--- src/rtl/eth_pkg.sv ---
// Shared Ethernet framing constants and the transmit state encoding.
// Used by the RGMII transmitter and the receive-side FCS checker.
package eth_pkg;

    localparam logic [7:0]  PREAMBLE    = 8'h55;
    localparam logic [7:0]  SFD         = 8'hD5;
    localparam logic [31:0] CRC_POLY    = 32'hEDB88320;
    localparam logic [31:0] CRC_INIT    = 32'hFFFFFFFF;
    localparam logic [31:0] CRC_RESIDUE = 32'hDEBB20E3;

    typedef enum logic [2:0] {
        IDLE,
        PRE,
        DATA,
        PAD,
        FCS,
        IFG
    } tx_state_t;

endpackage

--- src/rtl/crc32_d8.sv ---
// Combinational CRC-32 (reflected) update for one byte, LSB of d first.
module crc32_d8
    import eth_pkg::*;
(
    input  logic [31:0] crc_in,
    input  logic [7:0]  d,
    output logic [31:0] crc_out
);

    logic [31:0] c;

    always_comb begin
        c = crc_in;
        for (int i = 0; i < 8; i++) begin
            c = (c[0] ^ d[i]) ? ((c >> 1) ^ CRC_POLY) : (c >> 1);
        end
        crc_out = c;
    end

endmodule

--- src/rtl/rgmii_tx.sv ---
// RGMII frame transmitter: preamble, SFD, buffered payload, zero pad, FCS, IFG.
// One byte per txclk; the DDR output stage sends txd_p on rise, txd_n on fall.
module rgmii_tx
    import eth_pkg::*;
#(
    parameter int PRE_LEN = 7,
    parameter int MIN_LEN = 60,
    parameter int MAX_LEN = 1500,
    parameter int IFG_LEN = 12
) (
    input  logic        txclk,
    input  logic        rstn,
    input  logic        start,
    input  logic [13:0] len,
    output logic [13:0] rd_addr,
    input  logic [7:0]  rd_data,
    output logic        txctl,
    output logic [3:0]  txd_p,
    output logic [3:0]  txd_n,
    output logic        busy,
    output logic        done
);

    localparam logic [13:0] PRE_LAST = 14'(PRE_LEN - 1);
    localparam logic [13:0] MIN_L    = 14'(MIN_LEN);
    localparam logic [13:0] MAX_L    = 14'(MAX_LEN);
    localparam logic [13:0] IFG_LAST = 14'(IFG_LEN - 1);
    localparam logic [13:0] IFG_END  = 14'(IFG_LEN);

    tx_state_t   state_reg;
    logic [13:0] cnt_reg;
    logic [13:0] len_reg;
    logic [13:0] rd_addr_reg;
    logic [31:0] crc_reg;
    logic [7:0]  byte_reg;
    logic        txctl_reg;
    logic        busy_reg;
    logic        done_reg;

    logic [31:0] crc_next;
    logic [7:0]  crc_din;
    logic [7:0]  fcs_byte;
    logic [31:0] fcs;
    logic [13:0] pad_last;

    assign crc_din  = (state_reg == DATA) ? rd_data : 8'h00;
    assign fcs      = ~crc_reg;
    assign pad_last = MIN_L - len_reg - 14'd1;

    crc32_d8 u_crc (
        .crc_in  (crc_reg),
        .d       (crc_din),
        .crc_out (crc_next)
    );

    always_comb begin
        fcs_byte = fcs[7:0];
        unique case (cnt_reg[1:0])
            2'd0: fcs_byte = fcs[7:0];
            2'd1: fcs_byte = fcs[15:8];
            2'd2: fcs_byte = fcs[23:16];
            2'd3: fcs_byte = fcs[31:24];
        endcase
    end

    always_ff @(posedge txclk) begin
        if (!rstn) begin
            state_reg   <= IDLE;
            cnt_reg     <= '0;
            len_reg     <= '0;
            rd_addr_reg <= '0;
            crc_reg     <= CRC_INIT;
            byte_reg    <= '0;
            txctl_reg   <= 1'b0;
            busy_reg    <= 1'b0;
            done_reg    <= 1'b0;
        end else begin
            done_reg <= 1'b0;
            case (state_reg)
                IDLE: begin
                    txctl_reg <= 1'b0;
                    byte_reg  <= '0;
                    if (start) begin
                        len_reg     <= (len > MAX_L) ? MAX_L : len;
                        cnt_reg     <= '0;
                        rd_addr_reg <= '0;
                        crc_reg     <= CRC_INIT;
                        busy_reg    <= 1'b1;
                        txctl_reg   <= 1'b1;
                        byte_reg    <= PREAMBLE;
                        state_reg   <= PRE;
                    end
                end
                PRE: begin
                    cnt_reg <= cnt_reg + 14'd1;
                    if (cnt_reg == PRE_LAST) begin
                        // Address 0 has been held through the preamble, so byte 0 is
                        // already on rd_data; step ahead to keep the read one byte early.
                        byte_reg    <= SFD;
                        cnt_reg     <= '0;
                        rd_addr_reg <= {13'd0, len_reg > 14'd1};
                        if (len_reg != 14'd0)
                            state_reg <= DATA;
                        else if (len_reg < MIN_L)
                            state_reg <= PAD;
                        else
                            state_reg <= FCS;
                    end else begin
                        byte_reg <= PREAMBLE;
                    end
                end
                DATA: begin
                    byte_reg <= rd_data;
                    crc_reg  <= crc_next;
                    cnt_reg  <= cnt_reg + 14'd1;
                    if (rd_addr_reg != len_reg - 14'd1)
                        rd_addr_reg <= rd_addr_reg + 14'd1;
                    if (cnt_reg == len_reg - 14'd1) begin
                        cnt_reg   <= '0;
                        state_reg <= (len_reg < MIN_L) ? PAD : FCS;
                    end
                end
                PAD: begin
                    byte_reg <= 8'h00;
                    crc_reg  <= crc_next;
                    cnt_reg  <= cnt_reg + 14'd1;
                    if (cnt_reg == pad_last) begin
                        cnt_reg   <= '0;
                        state_reg <= FCS;
                    end
                end
                FCS: begin
                    byte_reg <= fcs_byte;
                    cnt_reg  <= cnt_reg + 14'd1;
                    if (cnt_reg[1:0] == 2'd3) begin
                        cnt_reg   <= '0;
                        state_reg <= IFG;
                    end
                end
                IFG: begin
                    txctl_reg <= 1'b0;
                    byte_reg  <= '0;
                    cnt_reg   <= cnt_reg + 14'd1;
                    if (cnt_reg == IFG_LAST)
                        done_reg <= 1'b1;
                    if (cnt_reg == IFG_END) begin
                        cnt_reg   <= '0;
                        busy_reg  <= 1'b0;
                        state_reg <= IDLE;
                    end
                end
                default: state_reg <= IDLE;
            endcase
        end
    end

    assign rd_addr = rd_addr_reg;
    assign txctl   = txctl_reg;
    assign txd_p   = byte_reg[3:0];
    assign txd_n   = byte_reg[7:4];
    assign busy    = busy_reg;
    assign done    = done_reg;

endmodule

--- config.mk ---
export PLATFORM = asap7
export DESIGN_NAME = rgmii_tx
export DESIGN_NICKNAME = d
export VERILOG_FILES = /design/src/rtl/eth_pkg.sv /design/src/rtl/crc32_d8.sv /design/src/rtl/rgmii_tx.sv
export SDC_FILE = /design/constraint.sdc
export NUM_CORES = 1
export LEC_CHECK = 0
export BUFFER_PORTS_ARGS = -buffer_cell BUFx2_ASAP7_75t_R
export CORE_MARGIN = 1
export CORE_UTILIZATION = 40
export CORNER = BC
export DETAILED_ROUTE_END_ITERATION = 12
export PLACE_DENSITY_LB_ADDON = 0.12
export SYNTH_ARGS = -nofsm -noshare
export SYNTH_HDL_FRONTEND = slang
export SYNTH_SLANG_ARGS = --single-unit
export TNS_END_PERCENT = 10
--- constraint.sdc ---
# times in ps, capacitances in fF
create_clock -name txclk -period 580 [get_ports txclk]
set_clock_uncertainty 15 [all_clocks]
set_input_delay 58 -clock txclk [delete_from_list [all_inputs] [get_ports txclk]]
set_output_delay 58 -clock txclk [all_outputs]
set_load 2 [all_outputs]
==> out/results.txt <==
The flow ran to the end, and the final reports show no timing, DRC or antenna violations. Global placement routability congestion: 0.5770. Summed over all cells, the static leakage comes to 72.64 nW. The width of the die works out to 18.03 µm.

For the proportion of power drawn by the clock network, the log shows 0.102. Relative to the synthesized area, the layout overhead comes to 4.639%. The vertical extent of the die came out at 18.03 µm. The logs give 85 for the sink count of the clock tree and 1 for the synthesis warning total.

The tools report the required arrival time at the worst endpoint as 603 ps. The floorplan step defined a core boundary enclosing 254.6 µm². The row count came out at 59.

Derived from the worst setup path, the maximum achievable clock frequency is 2420 MHz. After clock tree synthesis, the clock-pin slew on the worst setup and hold paths is 22 ps. Adding up every negative setup slack in the final design gives 0 ps.

Dividing the detail-routed wire length by the instance count gives 2.633 µm. The total overflow left after global routing is 0. The path type of the worst min-delay path was in2reg. Setup repair after global routing left no endpoint under its margin. Across the whole layout, storage elements account for 24.79 µm². The clock passes through at most 2 buffers.

For this design the total switching power over the nets is 0.7149 mW. The pre-antenna-repair detailed-routing pass consisted of 4 iterations. Kind of critical path: reg2reg. The average instance in the mapped netlist occupies 0.1246 µm². The tools report the number of buffers inserted during clock tree synthesis as 9.

Entering global routing, the biggest net connects 49 pins. After synthesis the cells add up to 102.8 µm². The count of filler cells inserted in the layout is 1297. The tools report the internal cell power as 1.096 mW. The run gives 0 as the number of gates resized after cts. Share of final-layout standard cells stronger than drive strength 1: 0.4063. Setup violations remaining at the end of the flow were counted as 0. The first global-routing pass estimated 3797 µm of wire.

Across the run, the number of max-cap violations was 0. The switching part of the total came out at 0.3948. In this run the worst setup path begins at state_reg[2]. The violation count after the first detailed-routing iteration was 192; the flip-flop count of the largest register after layout was 32.

Along the worst path, the maximum fanout reaches 23. The netlist uses 45 different library cells. Synthesis produced a netlist with a net count of 850. Final-stage net count: 852.

The worst setup path is captured at a register. The cell sitting at the root of the clock tree is a BUFx4_ASAP7_75t_R. The placed wire-length estimate after detailed placement is 1817 µm, and the number of top-level design ports is 50.

In this run the number of H-tree levels came out at 3. The average via count per standard cell came out at 8.231. The tools report the startpoint kind of the worst setup timing path as a register. The worst hold path terminates at len_reg[4]. Summed over all layers, the routed wires come to 2501 µm. Die footprint: 325.0 µm². For the global-route usage over all layers, the log shows 0.09151. The clock period could shrink to 413.2 ps. Walking the worst path, the cells encountered are INVx1 -> OR3x1 -> AO221x1 -> AO211x2 -> OR5x1 -> OA21x2 -> OA211x2 -> NOR3x1. Post-CTS timing repair inserted 0 buffers for setup. The run gives 0 as the hold violation total from the final report.

The number of antenna diodes in the final layout is 0. The worst hold path begins at len[4]. The detailed-route via count was 7819; the number of remaining DRC errors was 0. The cell depth of the worst min-delay path was 2; the number of global-route vias before repair was 6915.

At the later pin of the worst-skew pair, clock insertion delay measures 52 ps. Max-slew violation count: 0. Hold timing on the final database bottoms out at a slack of 6.124 ps. For this run, the slowest stage of the critical path takes 87 ps.

The areal power density over the cells is 16840 nW/µm², and the share of flip-flops with an asynchronous set or reset after synthesis is 0. Startpoint of the most critical register-to-register path: state_reg[2]. Synthesis produced a netlist whose cell count is 825.

The combinational group share of total power is 0.669, and the share of power burned in registers is 0.229. The leading register cell type out of synthesis is DFFHQNx1_ASAP7_75t_R. In this run the remaining antenna-violating nets after routing total 0. Among all stages on the critical path, the largest delay is contributed by DFFHQNx1_ASAP7_75t_R. The synthesized design contains 85 register bits.

Max-slew headroom at the worst pin: 0.4603. TritonCTS built the clock tree. The worst register-to-register path has a depth of 8. Data on the critical path arrives at its endpoint at 436 ps. The area used by multi-input combinational logic came out at 69.60 µm². The run gives 4.469 mV as the peak supply drop. Final worst-path cycle share: 0.7124. The run gives 0.2412 as the post-synthesis sequential area ratio. For flop-to-flop paths, the worst setup slack is 167 ps. The tools report the starting utilization of the core area as 0.4036.

Number of port buffers: 49. The number of hold-repair buffers added at the cts stage was 0. The worst register-to-register path ends at rd_addr[0]. Slew at the pin closest to its max-slew limit: 172.7 ps.
==> cells in the final DEF, fill, tap and decap left out, types with 3 or more instances in the layout <==
cell	synthesis	routed
AND4x2_ASAP7_75t_R	4	4
XOR2x2_ASAP7_75t_R	19	19
AND2x2_ASAP7_75t_R	37	37
AND3x1_ASAP7_75t_R	34	34
AO211x2_ASAP7_75t_R	10	10
BUFx4_ASAP7_75t_R	0	9
OA22x2_ASAP7_75t_R	3	3
AO221x2_ASAP7_75t_R	5	5
XNOR2x2_ASAP7_75t_R	69	69
AO31x2_ASAP7_75t_R	7	7
AO221x1_ASAP7_75t_R	6	6
AO22x1_ASAP7_75t_R	5	5
OR4x1_ASAP7_75t_R	14	14
OAI21x1_ASAP7_75t_R	8	8
BUFx2_ASAP7_75t_R	52	49
DFFHQNx1_ASAP7_75t_R	85	85
OA211x2_ASAP7_75t_R	33	33
AND4x1_ASAP7_75t_R	22	22
OA21x2_ASAP7_75t_R	66	66
NOR2x1_ASAP7_75t_R	18	18
OR5x1_ASAP7_75t_R	8	8
NAND3x1_ASAP7_75t_R	4	4
AO21x1_ASAP7_75t_R	40	40
OAI22x1_ASAP7_75t_R	4	4
NAND2x1_ASAP7_75t_R	65	65
AO32x1_ASAP7_75t_R	30	30
OR2x2_ASAP7_75t_R	5	5
OR3x1_ASAP7_75t_R	42	42
AOI21x1_ASAP7_75t_R	21	21
BUFx3_ASAP7_75t_R	3	3
OA31x2_ASAP7_75t_R	5	5
AND5x1_ASAP7_75t_R	5	5
INVx1_ASAP7_75t_R	77	77
==> power by group through the flow <==
| stage | combinational, mW | clock, mW | sequential [mW] |
|---|---|---|---|
| 2_1_floorplan | 1.17 | 0 | 0.372 |
| 3_3_place_gp | 1.20 | 0 | 0.425 |
| 3_5_place_dp | 1.21 | 0 | 0.424 |
| 4_1_cts | 1.21 | 0.186 | 0.414 |
| 5_1_grt | 1.25 | 0.192 | 0.421 |
| 6_report | 1.21 | 0.184 | 0.415 |
==> synth_stat cells, drive strengths merged (5+ instances only) <==
master,instances,share of area
XOR2,19,0.030
AND4,26,0.026
BUF,61,0.049
OAI21,8,0.0091
AO32,30,0.034
INV,77,0.033
OA21,66,0.066
AO22,5,0.0064
AND2,37,0.031
OR5,8,0.0091
DFFHQN,85,0.24
OR2,6,0.0054
NOR2,18,0.015
AO211,10,0.023
NAND2,66,0.057
XNOR2,69,0.11
AND5,7,0.011
OR3,43,0.037
AO221,11,0.016
AND3,34,0.029
OR4,14,0.014
OA211,33,0.037
AO31,7,0.016
AO21,41,0.035
OA31,5,0.011
AOI21,21,0.024
==> per-layer routing <==
layer  share of wire  wire length, µm  track usage  vias up
M1                 -                -            -     2955
M2              0.44             1089       0.2308     4421
M3              0.48             1192       0.1797      412
M4             0.074              186      0.02011       31
M5             0.013               32      0.01445        0
M6                 0                0            0        0
M7                 0                0            0        -
==> through the flow <==
| stage | instance area (µm²) | utilization | std cells | power, mW | setup WS [ps] |
|---|---|---|---|---|---|
| 4_1_cts | 107.5 | 0.4224 | 950 | 1.810 | 168.9 |
| 3_5_place_dp | 105.0 | 0.4125 | 934 | 1.630 | 175.1 |
| 3_3_place_gp | 105.0 | 0.4125 | 934 | 1.628 | 177.7 |
| 6_report | 107.5 | 0.4224 | 950 | 1.811 | 166.8 |
| 5_1_grt | 107.5 | 0.4224 | 950 | 1.866 | 152.1 |
| 2_1_floorplan | 102.8 | - | 825 | 1.537 | 257.4 |
==> worst max-delay path, delay by kind of cell, from the launching register on <==
kind / cells / cell delay [ps]
flip-flops: 1 / 87
AO/OA/AOI/OAI: 4 / 130
AND/OR/NAND/NOR: 3 / 91
buffers and inverters: 1 / 73
==> area by class of cell <==
class	count	share of cell area
Sequential cell	85	0.2305
Inverter	77	0.03132
Multi-Input combinational cell	602	0.6472
Timing Repair Buffer	52	0.03566
Clock inverter	3	0.005287
Clock buffer	13	0.01803
Tap cell	118	0.03200
==> logic make-up (layout without fill, tap and decap cells) <==
| family | Yosys count | in the layout | synth area share |
|---|---|---|---|
| compound gates | 248 | 248 | 0.2937 |
| xor+xnor | 88 | 88 | 0.1373 |
| fa+ha+maj | 1 | 1 | 0.001277 |
| buf+inv | 138 | 145 | 0.08157 |
| flops | 85 | 85 | 0.2412 |
| simple gates | 265 | 265 | 0.2450 |
==> how the worst max path moves through the flow <==
stage / cells after the start / slack, ps / to
after detailed placement: 8 / 175 / rd_addr[0]
after floorplan: 11 / 257 / rd_addr[7]
after CTS: 8 / 169 / rd_addr[0]
after global placement: 8 / 178 / rd_addr[0]
final: 8 / 167 / rd_addr[0]
after global routing: 8 / 152 / rd_addr[0]
Power figures use the tool's default switching activity.
